The PDK used here is ASAP7 with modified .lib files: the timing, capacitance and power values were changed, while the .lef, .gds and wire RC files are unchanged. All results below are for the modified .lib, and differ from what the original PDK gives.

--- config.mk ---
export PLATFORM = asap7
export DESIGN_NAME = keypad_pin_entry
export DESIGN_NICKNAME = d
export VERILOG_FILES = /design/src/rtl/keypad_pin_entry.sv
export SDC_FILE = /design/constraint.sdc
export NUM_CORES = 1
export LEC_CHECK = 0
export ABC_AREA = 1
export BC_NLDM_LIB_FILES = /design/modified/asap7sc7p5t_AO_RVT_FF_nldm_211120.lib /design/modified/asap7sc7p5t_INVBUF_RVT_FF_nldm_220122.lib /design/modified/asap7sc7p5t_OA_RVT_FF_nldm_211120.lib /design/modified/asap7sc7p5t_SIMPLE_RVT_FF_nldm_211120.lib /design/modified/asap7sc7p5t_SEQ_RVT_FF_nldm_220123.lib
export BUFFER_PORTS_ARGS = -buffer_cell BUFx2_ASAP7_75t_R
export CAP_MARGIN = 20
export CELL_PAD_IN_SITES_DETAIL_PLACEMENT = 1
export CELL_PAD_IN_SITES_GLOBAL_PLACEMENT = 2
export CORE_MARGIN = 1
export CORE_UTILIZATION = 41
export CORNER = BC
export CTS_BUF_LIST = BUFx8_ASAP7_75t_R
export DETAILED_ROUTE_END_ITERATION = 6
export PLACE_DENSITY = 0.91
export SLEW_MARGIN = 5
export SYNTH_ARGS = -nofsm -noshare
export SYNTH_HDL_FRONTEND = slang
export SYNTH_SLANG_ARGS = --single-unit
--- constraint.sdc ---
# times in ps, capacitances in fF
create_clock -name i_clk -period 230 [get_ports i_clk]
set_clock_uncertainty 5 [all_clocks]
set_input_delay 11.5 -clock i_clk [delete_from_list [all_inputs] [get_ports i_clk]]
set_output_delay 11.5 -clock i_clk [all_outputs]
set_load 2 [all_outputs]
--- src/rtl/keypad_pin_entry.sv ---
// Keypad PIN entry: debounces scanner samples into key presses, collects and checks a PIN and
// drives unlock / fail / lockout status. Define KEYPAD_PIN_CHANGE_EN to allow changing the PIN.
module keypad_pin_entry #(
  parameter int unsigned          PIN_LEN        = 4,
  parameter int unsigned          RELEASE_CYCLES = 8,
  parameter int unsigned          MAX_FAIL       = 3,
  parameter int unsigned          UNLOCK_CYCLES  = 500,
  parameter int unsigned          LOCK_CYCLES    = 1000,
  parameter logic [4*PIN_LEN-1:0] DEFAULT_PIN    = 16'h1234
) (
  input  logic       i_clk,
  input  logic       i_rst,
  input  logic [3:0] i_key_inp,
  output logic       o_key_strobe,
  output logic [3:0] o_key_code,
  output logic [3:0] o_digit_cnt,
  output logic       o_unlocked,
  output logic       o_fail_pulse,
  output logic       o_locked,
  output logic [1:0] o_fail_cnt
);

  localparam int unsigned BufW   = 4 * PIN_LEN;
  localparam int unsigned TmrMax = (UNLOCK_CYCLES > LOCK_CYCLES) ? UNLOCK_CYCLES : LOCK_CYCLES;
  localparam int unsigned TmrW   = $clog2(TmrMax) + 1;
  localparam int unsigned RelW   = $clog2(RELEASE_CYCLES + 1);

  localparam logic [3:0]      KeyStar    = 4'd10;
  localparam logic [3:0]      KeyHash    = 4'd11;
  localparam logic [3:0]      KeyNone    = 4'd12;
  localparam logic [3:0]      PinLen     = 4'(PIN_LEN);
  localparam logic [1:0]      MaxFail    = 2'(MAX_FAIL);
  localparam logic [RelW-1:0] RelCycles  = RelW'(RELEASE_CYCLES);
  localparam logic [TmrW-1:0] UnlockLast = TmrW'(UNLOCK_CYCLES - 1);
  localparam logic [TmrW-1:0] LockLast   = TmrW'(LOCK_CYCLES - 1);

`ifdef KEYPAD_PIN_CHANGE_EN
  typedef enum logic [2:0] {StEntry, StCheck, StUnlock, StLockout, StSet} state_e;
`else
  typedef enum logic [2:0] {StEntry, StCheck, StUnlock, StLockout} state_e;
`endif

  // Press detector
  logic [3:0]      r_key_smp;
  logic [RelW-1:0] r_rel_cnt;
  logic            r_rel_flag;
  logic            r_key_strobe;
  logic [3:0]      r_key_code;

  // Entry FSM
  state_e          r_state;
  logic [BufW-1:0] r_buf;
  logic [3:0]      r_digit_cnt;
  logic            r_unlocked;
  logic            r_fail_pulse;
  logic            r_locked;
  logic [1:0]      r_fail_cnt;
  logic [TmrW-1:0] r_tmr;

  logic [3:0]      w_key_norm;
  logic [RelW-1:0] w_rel_inc;
  logic [BufW-1:0] w_pin;
  logic [BufW-1:0] w_buf_nxt;
  logic [3:0]      w_cnt_nxt;
  logic            w_match;
  logic [1:0]      w_fail_nxt;
  logic            w_hash;

`ifdef KEYPAD_PIN_CHANGE_EN
  logic [BufW-1:0] r_pin;
  assign w_pin = r_pin;
`else
  assign w_pin = DEFAULT_PIN;
`endif

  assign w_key_norm = (i_key_inp > KeyNone) ? KeyNone : i_key_inp;
  assign w_rel_inc  = r_rel_cnt + 1'b1;
  assign w_match    = (r_digit_cnt == PinLen) && (r_buf == w_pin);
  assign w_fail_nxt = (r_fail_cnt == MaxFail) ? MaxFail : r_fail_cnt + 2'd1;
  assign w_hash     = r_key_strobe && (r_key_code == KeyHash);

  // Digit / '*' handling shared by ENTRY and SET; surplus digits are dropped silently.
  always_comb begin
    w_buf_nxt = r_buf;
    w_cnt_nxt = r_digit_cnt;
    if (r_key_strobe) begin
      if (r_key_code < KeyStar) begin
        if (r_digit_cnt < PinLen) begin
          w_buf_nxt = (r_buf << 4) | BufW'(r_key_code);
          w_cnt_nxt = r_digit_cnt + 4'd1;
        end
      end else if (r_key_code == KeyStar) begin
        w_buf_nxt = '0;
        w_cnt_nxt = '0;
      end
    end
  end

  // Input is registered first, so a key sampled at edge T strobes after edge T+1.
  always_ff @(posedge i_clk) begin
    if (!i_rst) begin
      r_key_smp    <= KeyNone;
      r_rel_cnt    <= '0;
      r_rel_flag   <= 1'b1;
      r_key_strobe <= 1'b0;
      r_key_code   <= KeyNone;
    end else begin
      r_key_smp    <= w_key_norm;
      r_key_strobe <= 1'b0;
      if (r_key_smp == KeyNone) begin
        if (r_rel_cnt != RelCycles) begin
          r_rel_cnt <= w_rel_inc;
          if (w_rel_inc == RelCycles) r_rel_flag <= 1'b1;
        end
      end else begin
        r_rel_cnt <= '0;
        if (r_rel_flag) begin
          r_rel_flag   <= 1'b0;
          r_key_strobe <= 1'b1;
          r_key_code   <= r_key_smp;
        end
      end
    end
  end

  always_ff @(posedge i_clk) begin
    if (!i_rst) begin
      r_state      <= StEntry;
      r_buf        <= '0;
      r_digit_cnt  <= '0;
      r_unlocked   <= 1'b0;
      r_fail_pulse <= 1'b0;
      r_locked     <= 1'b0;
      r_fail_cnt   <= '0;
      r_tmr        <= '0;
`ifdef KEYPAD_PIN_CHANGE_EN
      r_pin        <= DEFAULT_PIN;
`endif
    end else begin
      r_fail_pulse <= 1'b0;
      case (r_state)
        StEntry: begin
          r_buf       <= w_buf_nxt;
          r_digit_cnt <= w_cnt_nxt;
          if (w_hash) r_state <= StCheck;
        end
        StCheck: begin
          r_buf       <= '0;
          r_digit_cnt <= '0;
          r_tmr       <= '0;
          if (w_match) begin
            r_state    <= StUnlock;
            r_unlocked <= 1'b1;
            r_fail_cnt <= '0;
          end else begin
            r_fail_pulse <= 1'b1;
            r_fail_cnt   <= w_fail_nxt;
            if (w_fail_nxt == MaxFail) begin
              r_state  <= StLockout;
              r_locked <= 1'b1;
            end else begin
              r_state <= StEntry;
            end
          end
        end
        StUnlock: begin
          if (w_hash || (r_tmr == UnlockLast)) begin
            r_state    <= StEntry;
            r_unlocked <= 1'b0;
            r_tmr      <= '0;
`ifdef KEYPAD_PIN_CHANGE_EN
          end else if (r_key_strobe && (r_key_code == KeyStar)) begin
            // Timer holds its value while the new PIN is entered.
            r_state     <= StSet;
            r_buf       <= '0;
            r_digit_cnt <= '0;
`endif
          end else begin
            r_tmr <= r_tmr + 1'b1;
          end
        end
        StLockout: begin
          if (r_tmr == LockLast) begin
            r_state    <= StEntry;
            r_locked   <= 1'b0;
            r_fail_cnt <= '0;
            r_tmr      <= '0;
          end else begin
            r_tmr <= r_tmr + 1'b1;
          end
        end
`ifdef KEYPAD_PIN_CHANGE_EN
        StSet: begin
          if (w_hash) begin
            if (r_digit_cnt == PinLen) r_pin <= r_buf;
            r_state     <= StEntry;
            r_unlocked  <= 1'b0;
            r_buf       <= '0;
            r_digit_cnt <= '0;
            r_tmr       <= '0;
          end else begin
            r_buf       <= w_buf_nxt;
            r_digit_cnt <= w_cnt_nxt;
          end
        end
`endif
        default: r_state <= StEntry;
      endcase
    end
  end

  assign o_key_strobe = r_key_strobe;
  assign o_key_code   = r_key_code;
  assign o_digit_cnt  = r_digit_cnt;
  assign o_unlocked   = r_unlocked;
  assign o_fail_pulse = r_fail_pulse;
  assign o_locked     = r_locked;
  assign o_fail_cnt   = r_fail_cnt;

endmodule

--- asap7_excerpts/config.mk ---
# Some lines of asap7/config.mk
# A value set with ?= is a default, which the design's own settings replace.
export DONT_USE_CELLS          = *x1p*_ASAP7* *xp*_ASAP7*
export DONT_USE_CELLS          += SDF* ICG*
export MIN_ROUTING_LAYER       ?= M2
export MIN_CLK_ROUTING_LAYER   ?= M4
export MAX_ROUTING_LAYER       ?= M7
--- asap7_excerpts/tech.lef ---
# Some lines of asap7/lef/asap7_tech_1x_201209.lef
LAYER M1
  TYPE ROUTING ;
  DIRECTION VERTICAL ;
  PITCH 0.036 ;
  WIDTH 0.018 ;
END M1
LAYER M2
  TYPE ROUTING ;
  DIRECTION HORIZONTAL ;
  WIDTH 0.018 ;
  PITCH 0.045 0.036 ;
END M2
LAYER M3
  TYPE ROUTING ;
  DIRECTION VERTICAL ;
  PITCH 0.036 ;
  WIDTH 0.018 ;
END M3
LAYER M4
  TYPE ROUTING ;
  DIRECTION HORIZONTAL ;
  PITCH 0.048 ;
  WIDTH 0.024 ;
END M4
LAYER M5
  TYPE ROUTING ;
  DIRECTION VERTICAL ;
  PITCH 0.048 ;
  WIDTH 0.024 ;
END M5
LAYER M6
  TYPE ROUTING ;
  DIRECTION HORIZONTAL ;
  PITCH 0.064 ;
  WIDTH 0.032 ;
END M6
LAYER M7
  TYPE ROUTING ;
  DIRECTION VERTICAL ;
  PITCH 0.064 ;
  WIDTH 0.032 ;
  TYPE ROUTING ;
  DIRECTION VERTICAL ;
END M7
# Some lines of asap7/lef/asap7sc7p5t_28_R_1x_220121a.lef
SITE asap7sc7p5t
  CLASS CORE ;
  SIZE 0.054 BY 0.270 ;
END asap7sc7p5t
--- asap7_excerpts/setRC.tcl ---
# Some lines of asap7/setRC.tcl
# Resistance in kohm and capacitance in fF, per um of wire. Final timing uses extracted values instead.
set_layer_rc -layer M2 -resistance 4.62311E-02 -capacitance 1.84542E-01
set_layer_rc -layer M3 -resistance 3.63251E-02 -capacitance 1.53955E-01
set_layer_rc -layer M4 -resistance 2.03083E-02 -capacitance 1.89434E-01
set_layer_rc -layer M5 -resistance 1.93005E-02 -capacitance 1.71593E-01
set_layer_rc -layer M6 -resistance 1.18619E-02 -capacitance 1.76146E-01
set_layer_rc -layer M7 -resistance 1.25311E-02 -capacitance 1.47030E-01
set_wire_rc -signal -resistance 3.23151E-02 -capacitance 1.73323E-01
set_wire_rc -clock -resistance 5.13971E-02 -capacitance 1.44549E-01
--- asap7_excerpts/modified/cells.lib ---
/* modified .lib: these are not the original PDK's values */
/* An excerpt, not the whole library; the values are the modified ones that the flow read. Cells:
   for some kinds of gate, the type with the most instances after synthesis. It also covers part of
   the worst setup path after synthesis. Delay tables are given for some arcs of that path, cut to
   the rows and columns near its slews and loads. Of an arc's conditions, only those that set its
   delay on the path are kept. Further tables are examples, with their first few index points only.
   Units and nominal conditions, the same in each file, are given once. Everything else is left out.
   */
/* /design/modified/asap7sc7p5t_AO_RVT_FF_nldm_211120.lib (modified) */
library (asap7sc7p5t_AO_RVT_FF_nldm_211120) {
  delay_model : table_lookup;
  capacitive_load_unit (1,ff);
  leakage_power_unit : "1pW";
  time_unit : "1ps";
  voltage_unit : "1V";
  nom_voltage : 0.77;
  lu_table_template (delay_template_7x7_x1) {
    variable_1 : input_net_transition;
    variable_2 : total_output_net_capacitance;
  }
  power_lut_template (power_template_7x7_x1) {
    variable_1 : input_transition_time;
    variable_2 : total_output_net_capacitance;
  }
  cell (AOI21x1_ASAP7_75t_R) {
    area : 0.11664;
    leakage_power () {
      value : 116.341;
    }
    pin (Y) {
      direction : output;
      function : "(!A1 * !B) + (!A2 * !B)";
      timing () {
        related_pin : "B";
        timing_sense : negative_unate;
        timing_type : combinational;
        when : "(A1 * !A2)";
        cell_fall (delay_template_7x7_x1) {
          index_1 ("20, 40, 80");
          index_2 ("2.88, 5.76");
          values ( \
            "13.5294, 18.8902", \
            "17.4937, 24.4062", \
            "22.3619, 31.7155" \
          );
        }
      }
      internal_power () {
        related_pin : "B";
        when : "(!A1 * !A2)";
        rise_power (power_template_7x7_x1) {
          index_1 ("5, 10, 20");
          index_2 ("0.36, 0.72");
          values ( \
            "0.19488, 0.197749", \
            "0.1916, 0.193192", \
            "0.194147, 0.194717" \
          );
        }
      }
    }
    pin (A1) {
      direction : input;
      capacitance : 1.2026;
    }
    pin (A2) {
      direction : input;
      capacitance : 1.05708;
    }
    pin (B) {
      direction : input;
      capacitance : 1.20437;
    }
  }
}
/* /design/modified/asap7sc7p5t_INVBUF_RVT_FF_nldm_220122.lib (modified) */
library (asap7sc7p5t_INVBUF_RVT_FF_nldm_211120) {
  lu_table_template (delay_template_7x7_x1) {
    variable_1 : input_net_transition;
    variable_2 : total_output_net_capacitance;
  }
  cell (BUFx6f_ASAP7_75t_R) {
    area : 0.1458;
    leakage_power () {
      value : 561;
    }
    pin (Y) {
      direction : output;
      function : "A";
      timing () {
        related_pin : "A";
        timing_sense : positive_unate;
        timing_type : combinational;
        cell_rise (delay_template_7x7_x1) {
          index_1 ("10, 20, 40");
          index_2 ("2.88, 5.76, 11.52");
          values ( \
            "9.94906, 11.2673, 13.5387", \
            "11.9265, 13.2601, 15.5413", \
            "14.6356, 16.0065, 18.3449" \
          );
        }
      }
    }
    pin (A) {
      direction : input;
      capacitance : 1.45314;
    }
  }
  cell (INVx1_ASAP7_75t_R) {
    area : 0.04374;
    leakage_power () {
      value : 71.7556;
    }
    pin (Y) {
      direction : output;
      function : "!A";
      timing () {
        related_pin : "A";
        timing_sense : negative_unate;
        timing_type : combinational;
        cell_rise (delay_template_7x7_x1) {
          index_1 ("5, 10");
          index_2 ("0.72, 1.44");
          values ( \
            "4.42733, 6.11076", \
            "5.68724, 7.54427" \
          );
        }
      }
    }
    pin (A) {
      direction : input;
      capacitance : 0.608507;
    }
  }
}
/* /design/modified/asap7sc7p5t_OA_RVT_FF_nldm_211120.lib (modified) */
library (asap7sc7p5t_OA_RVT_FF_nldm_211120) {
  lu_table_template (delay_template_7x7_x1) {
    variable_1 : input_net_transition;
    variable_2 : total_output_net_capacitance;
  }
  cell (OA21x2_ASAP7_75t_R) {
    area : 0.10206;
    leakage_power () {
      value : 300.718;
    }
    pin (Y) {
      direction : output;
      function : "(A1 * B) + (A2 * B)";
      timing () {
        related_pin : "A1";
        timing_sense : positive_unate;
        timing_type : combinational;
        cell_rise (delay_template_7x7_x1) {
          index_1 ("5, 10, 20");
          index_2 ("1.44, 2.88, 5.76");
          values ( \
            "15.7801, 18.3333, 22.7067", \
            "17.2546, 19.8084, 24.1784", \
            "20.0816, 22.6091, 26.9702" \
          );
        }
      }
    }
    pin (A1) {
      direction : input;
      capacitance : 0.847149;
    }
    pin (A2) {
      direction : input;
      capacitance : 0.888431;
    }
    pin (B) {
      direction : input;
      capacitance : 0.87176;
    }
  }
}
/* /design/modified/asap7sc7p5t_SIMPLE_RVT_FF_nldm_211120.lib (modified) */
library (asap7sc7p5t_SIMPLE_RVT_FF_nldm_250407) {
  lu_table_template (delay_template_7x7) {
    variable_1 : input_net_transition;
    variable_2 : total_output_net_capacitance;
  }
  power_lut_template (power_template_7x7) {
    variable_1 : input_transition_time;
    variable_2 : total_output_net_capacitance;
  }
  cell (AND2x4_ASAP7_75t_R) {
    area : 0.1458;
    pin (Y) {
      direction : output;
      function : "(A * B)";
      timing () {
        related_pin : "B";
        timing_sense : positive_unate;
        timing_type : combinational;
        cell_fall (delay_template_7x7) {
          index_1 ("10, 20");
          index_2 ("2.88, 5.76, 11.52");
          values ( \
            "11.1437, 12.7845, 15.5996", \
            "13.4571, 15.0976, 17.9255" \
          );
        }
      }
    }
    pin (A) {
      direction : input;
      capacitance : 1.02674;
    }
    pin (B) {
      direction : input;
      capacitance : 0.989443;
    }
  }
  cell (AND3x1_ASAP7_75t_R) {
    area : 0.08748;
    cell_leakage_power : 132.834;
    leakage_power () {
      value : 132.834;
    }
    pin (Y) {
      direction : output;
      function : "(A * B * C)";
    }
    pin (A) {
      direction : input;
      capacitance : 0.594523;
    }
    pin (B) {
      direction : input;
      capacitance : 0.557327;
    }
    pin (C) {
      direction : input;
      capacitance : 0.587329;
    }
  }
  cell (NAND2x1_ASAP7_75t_R) {
    area : 0.08748;
    cell_leakage_power : 131.441;
    leakage_power () {
      value : 131.441;
    }
    pin (Y) {
      direction : output;
      function : "(!A) + (!B)";
      timing () {
        related_pin : "A";
        timing_sense : negative_unate;
        timing_type : combinational;
        cell_rise (delay_template_7x7) {
          index_1 ("5, 10, 20");
          index_2 ("0.72, 1.44");
          values ( \
            "7.83249, 9.85477", \
            "9.48792, 11.5223", \
            "12.4172, 14.8378" \
          );
        }
      }
      internal_power () {
        related_pin : "B";
        rise_power (power_template_7x7) {
          index_1 ("5, 10");
          index_2 ("0.72, 1.44, 2.88");
          values ( \
            "0.155395, 0.169897, 0.183166", \
            "0.14173, 0.154312, 0.168946" \
          );
        }
      }
    }
    pin (A) {
      direction : input;
      capacitance : 1.0574;
    }
    pin (B) {
      direction : input;
      capacitance : 1.05894;
    }
  }
  cell (NOR2x1_ASAP7_75t_R) {
    area : 0.08748;
    cell_leakage_power : 81.6538;
    leakage_power () {
      value : 81.6538;
    }
    pin (Y) {
      direction : output;
      function : "(!A * !B)";
    }
    pin (A) {
      direction : input;
      capacitance : 1.45985;
    }
    pin (B) {
      direction : input;
      capacitance : 1.47961;
    }
  }
  cell (NOR2x2_ASAP7_75t_R) {
    area : 0.1458;
    pin (Y) {
      direction : output;
      function : "(!A * !B)";
      timing () {
        related_pin : "A";
        timing_sense : negative_unate;
        timing_type : combinational;
        cell_fall (delay_template_7x7) {
          index_1 ("10, 20, 40");
          index_2 ("1.44, 2.88, 5.76, 11.52");
          values ( \
            "8.70006, 10.5724, 14.1595, 21.1707", \
            "11.0371, 13.4106, 17.3945, 24.4579", \
            "14.1908, 17.3128, 22.482, 30.8903" \
          );
        }
      }
    }
    pin (A) {
      direction : input;
      capacitance : 2.82514;
    }
    pin (B) {
      direction : input;
      capacitance : 2.98362;
    }
  }
  cell (OR4x1_ASAP7_75t_R) {
    area : 0.10206;
    cell_leakage_power : 86.0455;
    leakage_power () {
      value : 86.0455;
    }
    pin (Y) {
      direction : output;
      function : "(A) + (B) + (C) + (D)";
      timing () {
        related_pin : "A";
        timing_sense : positive_unate;
        timing_type : combinational;
        cell_rise (delay_template_7x7) {
          index_1 ("5, 10, 20");
          index_2 ("0.72, 1.44");
          values ( \
            "10.1698, 12.2696", \
            "11.6229, 13.7252", \
            "13.6259, 15.7701" \
          );
        }
      }
    }
    pin (A) {
      direction : input;
      capacitance : 0.7489;
    }
    pin (B) {
      direction : input;
      capacitance : 0.699555;
    }
    pin (C) {
      direction : input;
      capacitance : 0.698061;
    }
    pin (D) {
      direction : input;
      capacitance : 0.718705;
    }
  }
  cell (XOR2x2_ASAP7_75t_R) {
    area : 0.16038;
    cell_leakage_power : 192.418;
    leakage_power () {
      value : 192.418;
    }
    pin (Y) {
      direction : output;
      function : "(A * !B) + (!A * B)";
      timing () {
        related_pin : "A";
        timing_sense : non_unate;
        timing_type : combinational;
        cell_rise (delay_template_7x7) {
          index_1 ("5, 10, 20");
          index_2 ("1.44, 2.88");
          values ( \
            "15.0214, 16.7025", \
            "15.9756, 17.6594", \
            "17.635, 19.3203" \
          );
        }
      }
    }
    pin (A) {
      direction : input;
      capacitance : 1.05558;
    }
    pin (B) {
      direction : input;
      capacitance : 1.14664;
    }
  }
}
/* /design/modified/asap7sc7p5t_SEQ_RVT_FF_nldm_220123.lib (modified) */
library (asap7sc7p5t_SEQ_RVT_FF_nldm_220123) {
  lu_table_template (delay_template_7x7) {
    variable_1 : input_net_transition;
    variable_2 : total_output_net_capacitance;
  }
  power_lut_template (passive_power_template_7x1) {
    variable_1 : input_transition_time;
  }
  cell (DFFHQNx1_ASAP7_75t_R) {
    area : 0.2916;
    leakage_power () {
      value : 307.424;
    }
    pin (QN) {
      direction : output;
      function : "IQN";
      timing () {
        related_pin : "CLK";
        timing_sense : non_unate;
        timing_type : rising_edge;
        cell_rise (delay_template_7x7) {
          index_1 ("5, 10, 20");
          index_2 ("2.88, 5.76, 11.52");
          values ( \
            "42.5329, 51.6495, 67.6078", \
            "44.0722, 53.2093, 69.1807", \
            "46.6707, 55.7888, 71.7458" \
          );
        }
      }
    }
    pin (CLK) {
      direction : input;
      capacitance : 0.54811;
      internal_power () {
        when : "(!D * !QN)";
        fall_power (passive_power_template_7x1) {
          index_1 ("5, 10, 20");
          values ( \
            "0.773734, 0.767489, 0.76193" \
          );
        }
      }
    }
    pin (D) {
      direction : input;
      capacitance : 0.652417;
    }
    ff (IQN,IQNN) {
      clocked_on : "CLK";
      next_state : "!D";
    }
  }
}
# results with the modified .lib
After elaboration in Yosys (flattened, before gate mapping)
Index checks and enable logic that the tools add are counted.

storage, ports and cells
  input port bits = 6
  register bits after elaboration = 53
  word-level logic and storage cells = 102
  output and inout bits = 14

cells by class
  muxes and demuxes = 35
  reductions and logical operators = 19
  equality and inequality tests = 25
  $lt $le $gt $ge = 3
  bitwise logic cells = 3
  add/sub/neg operators = 4

operators by type and width
  kind                     count
  $mux W16                 4
  $pmux W11 S3             1
  $pmux W16 S2             1
  $mux W11                 2
  $eq A16 B13 Y1 const B   1
  $eq A4 B4 Y1 const B     4
  $mux W4                  4
  $or A16 B4 Y16           1
  $ne A2 B2 Y1 const B     7
  $pmux W3 S4              1
  $add A11 B1 Y11 const B  1
  $eq A11 B10 Y1 const B   1
  $eq A11 B9 Y1 const B    1
  $mux W1                  10
  $mux W2                  5
  $reduce_and A2 Y1        5
  $mux W3                  3
  $add A4 B1 Y4 const B    2
  $pmux W4 S2              1
  $reduce_and A4 Y1        2
  $eq A3 B2 Y1 const B     2
  $ne A3 B3 Y1 const B     2
  $reduce_and A3 Y1        2
  $reduce_bool A2 Y1       3
  other kinds (17)         23

Depth between registers and ports, before layout
  depth in word-level cells = 6
  mapped depth = 9
  gate-level depth less buffers = 8

Worst setup path after synthesis
OpenSTA, ideal clock, no wires.

  path kind = flip-flop to flip-flop
  start point = register r_tmr[8]
  end point = register r_tmr[9]
  data required time = 210.1 ps
  arrival = 163.5 ps
  slack = 46.6 ps
  setup time = 14.9 ps
  stages on the path, launching flop included = 9
  period minus slack after synthesis = 183.4 ps
  path buffers = 1
  path through = DFFHQNx1 > NOR2x2 > AND2x4 > AND2x4 > AOI21x1 > AOI21x1 > AOI21x1 > BUFx6f > AND3x4

on the way
  longest elaborated chain between the ends = 4
  elaborated cells on any way between the ends = 7
  those cells by class = 1 x add/sub; 2 x eq/ne; 3 x mux; 1 x reduce/logical

ends and longest elaborated chain
  item                                                                     RTL line  text
  start, declared                                                          58        logic [TmrW-1:0] r_tmr;
  start signal, assigned                                                   179       r_tmr <= r_tmr + 1'b1;
  start signal, assigned                                                   189       r_tmr <= r_tmr + 1'b1;
  parallel branches: the longest is 3 deep, another holds $add A11 B1 Y11  n/a
  $pmux W11 S3 *                                                           141       case (r_state)

Mark *: on every way between the ends.
A chain may end at the register's enable or synchronous reset.

Final worst setup path
  start point = register r_tmr[8]
  end point = register r_state[0]

on the way
  longest elaborated chain between the ends = 4
  elaborated cells on any way between the ends = 6
  those cells by class = 4 x eq/ne; 2 x reduce/logical

ends and longest elaborated chain
  item                           RTL line  text
  $eq A11 B9 Y1                  167       if (w_hash || (r_tmr == UnlockLast)) begin
  $logic_or A1 B1 Y1             167
  $ne A2 B2 Y1 (no line)         n/a
  $reduce_and A3 Y1 (no line) *  n/a
  end signal, assigned           162       r_state <= StEntry;
  end signal, assigned           168       r_state <= StEntry;
  end signal, assigned           184       r_state <= StEntry;
  end, declared                  51        state_e r_state;

Mark *: on every way between the ends. The rest lies on a longest branch, timed or not.

Use of the excerpt's cells after synthesis
cells by type
  cell type                      count  area of all instances (um2)
  DFFHQNx1                       52     15.163
  INVx1                          52     2.274
  NAND2x1                        35     3.062
  AOI21x1                        29     3.383
  AND3x1                         23     2.012
  OA21x2                         10     1.021
  NOR2x1                         10     0.875
  AND2x4                         9      1.312
  XOR2x2                         6      0.962
  BUFx6f                         3      0.437
  NOR2x2                         3      0.437
  OR4x1                          2      0.204
  types not in the excerpt (16)  78     8.092
  total                          312    39.235

Slew, load and delay along the worst setup path after synthesis
OpenSTA, ideal clock, no wires.

start of the path
  path kind = flip-flop to flip-flop
  launch clock arrival = 0.0 ps

arc by arc
  cell type  timing arc  edges       input transition (ps)  load capacitance (fF)  cell delay (ps)
  DFFHQNx1   CLK->QN     rise->rise  0.0                    5.04                   47.8
  NOR2x2     A->Y        rise->fall  38.0                   3.12                   17.3
  AND2x4     B->Y        fall->fall  19.3                   1.01                   12.2
  AND2x4     A->Y        fall->fall  3.7                    1.06                   9.2
  AOI21x1    A2->Y       fall->rise  3.7                    4.16                   15.9
  AOI21x1    B->Y        rise->fall  28.8                   3.32                   16.2
  AOI21x1    A2->Y       fall->rise  20.5                   2.66                   16.1
  BUFx6f     A->Y        rise->rise  22.0                   10.10                  15.3
  AND3x4     A->Y        rise->rise  10.8                   0.65                   13.5

at the end point
  arrival = 163.5 ps
  data required time = 210.1 ps
  slack = 46.6 ps

# results with the modified .lib
==> results.cfg <==
[die]
die_x_um = 11.78
die_area_um2 = 138.8
dieHeight_um = 11.78
initial_core_util = 0.4271
pin_count = 20
core_area_um2 = 91.85
total_number_of_placement_rows = 35

[clock_tree]
cts_setup_buffers = 0
clock_sink_count = 52
cts-htree-levels = 2
cts_buffers = 5
clock_network_latency_to_the_later_pin_of_the_worst_skew_pair_ps = 29
clk_transition_reported_paths_ps = 13
clock_tree_from_tritoncts = done
clock-root-buffer = BUFx8_ASAP7_75t_R
cts.repair.resized = 0
clock_path_buffers = 2

[cells_and_area]
drive_gt1_frac = 0.3401
area_growth_pct = 12.75
final_nets = 349
instances_no_fill = 414
insertedDiodeCount = 0
final_design_area_no_fill_um2 = 44.24

[global_route]
grt_start_max_net_pins = 18
global_route.usage.total = 0.05952
first_global_vias = 2443
grt.overflow.total = 0
global_route_wire_length_before_repair_um = 1080

[synthesis]
netlist.area_leader.share = 0.3865
postSynthRegisterBits = 52
async_reset_ff_frac = 0
syn-mean-instance-area_um2 = 0.1258
yosys.area.top_type = DFFHQNx1_ASAP7_75t_R
synth.cell_area_um2 = 39.24
synth_top_cells_by_area = DFFHQNx1_ASAP7_75t_R 39%, AOI21x1_ASAP7_75t_R 8.6%, NAND2x1_ASAP7_75t_R 7.8%, INVx1_ASAP7_75t_R 5.8%, AND3x1_ASAP7_75t_R 5.1%
yosysSeqAreaShare = 0.3865
syn_nets = 318
ys_warn_count = 1
synth_cell_types = 28
netlist_instances = 312
synth_flop_cell = DFFHQNx1_ASAP7_75t_R
yosys-top-cells-count = 52 x DFFHQNx1_ASAP7_75t_R, 52 x INVx1_ASAP7_75t_R, 35 x NAND2x1_ASAP7_75t_R

[power_and_ir_drop]
p_clk_frac = 0.284
report.power.total_uw = 749.3
intPower_uw = 524.5
power_density_nw_per_um2 = 16940
switchingPower_uw = 224.8
power_frac_seq = 0.540
switching_share = 0.3000
combinationalPowerShare = 0.176
worst_ir_drop_vdd_mv = 4.015
power.static_leakage_nw = 56.62

[critical_path]
worst_path_most_repeated_cell = AOI21x1_ASAP7_75t_R
crit_required_ps = 246
cp_slowest_cell = DFFHQNx1_ASAP7_75t_R
crit_buf_inv = 2
worstSetupEndpointType = flop
setup_cp_type = flop to flop
worst-path-max-fanout = 9
cell_by_cell_trace_of_the_critical_path = NOR2x2 -> AND2x4 -> AND2x4 -> AOI21x1 -> AOI21x1 -> AOI21x1 -> BUFx6f -> INVx1 -> AOI21x1
timing.critical_path.max_delay_family = compound AO/OA/AOI/OAI gates
timing.critical_path.slowest_cell_delay_ps = 52
crit_path_start_kind = flop
worst_ep_arrival_time_ps = 211

[drt]
route.m3.wl_um = 306
drt-pass1-iter-count = 3
drt.antenna.violating_nets = 0
wire_per_inst_um = 1.476
route.detailed.drc = 0
wl_m2_um = 262
drt_wl_total_um = 611
m4_length_um = 27
dr_total_vias = 2324
drt_iter0_drc = 25
drt-vias-per-instance = 5.614

[sta]
finalSetupTns_ps = 0
rsz0062_at_grt = no
max_clock_freq_mhz = 5129
slew_viol_final = 0
setup_violations = 0
tightest_slew_ps = 50.59
final.min_clock_period_ps = 195.0
hold_viol = 0
finalCritPeriodShare = 0.8477
max_slew_headroom_at_the_worst_pin = 0.8419

[place]
port_buffers = 19
post_detail_place_hpwl_um = 481.8
place.gp.congestion = 0.5402
placed_cells = 397
placed_area_um2 = 42.27

[hold_path]
holdCritPathClass = input port to flop

[flow_run]
max_cap_violations = 0

[status]
outcome = finished clean
timing repair:
item                                    in CTS  in global routing
endpoints found under the setup margin       0                  0
hold buffers                                 9                  0
hold endpoints to repair                    11                  0
sequential cells by signal, summed over array words and instances (netlist names):
| register | cells |
|---|---|
| o_key_code | 4 |
| o_digit_cnt | 4 |
| o_key_strobe | 1 |
| o_fail_pulse | 1 |
| o_locked | 1 |
| r_rel_flag | 1 |
| r_state | 2 |
| o_unlocked | 1 |
| r_buf | 16 |
| r_tmr | 11 |
| o_fail_cnt | 2 |
| r_key_smp | 4 |
| r_rel_cnt | 4 |
cells by family (layout without fill, tap and decap cells):
logic type | Yosys count | count (layout) | share of synthesized area
AOI/OAI and AO/OA | 58 | 58 | 0.1628
buffers and inverters | 72 | 104 | 0.09959
and+or+nand+nor | 123 | 123 | 0.3226
DFF | 52 | 52 | 0.3865
xor gates and xnor gates | 7 | 7 | 0.02861
per-stage QoR:
| stage | hold slack (ps) | utilization | setup slack [ps] |
|---|---|---|---|
| 3_3_place_gp | 15.44 | 0.4602 | 34.38 |
| 5_1_grt | 2.319 | 0.4816 | 28.24 |
| 6_report | 1.322 | 0.4816 | 35.02 |
| 3_5_place_dp | 15.57 | 0.4602 | 31.01 |
| 2_1_floorplan | 5.738 | - | 46.63 |
| 4_1_cts | 1.025 | 0.4816 | 33.65 |
placed cells by master, fill, tap and decap left out, drive strengths merged, types with 2 or more instances in the layout:
master	count
XOR2	6
AND4	5
INV	64
AOI21	29
OR4	2
NAND2	43
OA211	2
AO21	8
OAI21	9
NOR2	13
AND3	28
AND2	29
NAND3	2
BUF	40
OA21	10
DFFHQN	52
routing by layer:
metal / up-vias / part of all wire / track usage
M1: 1029 / - / -
M2: 1230 / 0.43 / 0.1289
M3: 50 / 0.50 / 0.1252
M4: 15 / 0.044 / 0.01929
M5: 0 / 0.021 / 0.01513
M6: 0 / 0 / 0
M7: - / 0 / 0
power groups by stage:
stage                     Sequential (mW)  Combinational (mW)  Clock (mW)
after CTS                           0.405               0.134       0.216
after detailed placement            0.416               0.131           0
after global placement              0.415               0.131           0
after floorplan                     0.414               0.116           0
after global routing                0.405               0.141       0.224
final                               0.404               0.132       0.213
area by class of cell:
cell class	count	area (µm²)
tap	70	2.041
sequential	52	15.16
multi-input combinational	188	20.16
clock inverter	1	0.08748
timing repair buffer	33	2.595
clock buffer	7	1.225
inverter	63	2.960
fill	632	47.62
worst paths after layout:
path | from | endpoint | slack [ps] | cells past startpoint
hold / removal | i_key_inp[0] | r_key_smp[0]$_SDFF_PP0_ | 1 | 4
hold reg to reg | r_key_smp[3]$_SDFF_PP1_ | o_key_code[3]$_SDFFE_PN1P_ | 32 | 1
setup / recovery | r_tmr[8]$_SDFFE_PN0P_ | r_state[0]$_SDFFE_PN0P_ | 35 | 9
setup reg to reg | r_tmr[8]$_SDFFE_PN0P_ | r_state[0]$_SDFFE_PN0P_ | 35 | 9
worst register-to-register path, delay by kind of cell, from the launching register on:
family	cells	stage delay, ps
AOI/OAI and AO/OA	4	65
DFF	1	52
and+or+nand+nor	3	41
buffers and inverters	2	24
Note: power is estimated with default switching activity, not from simulation.
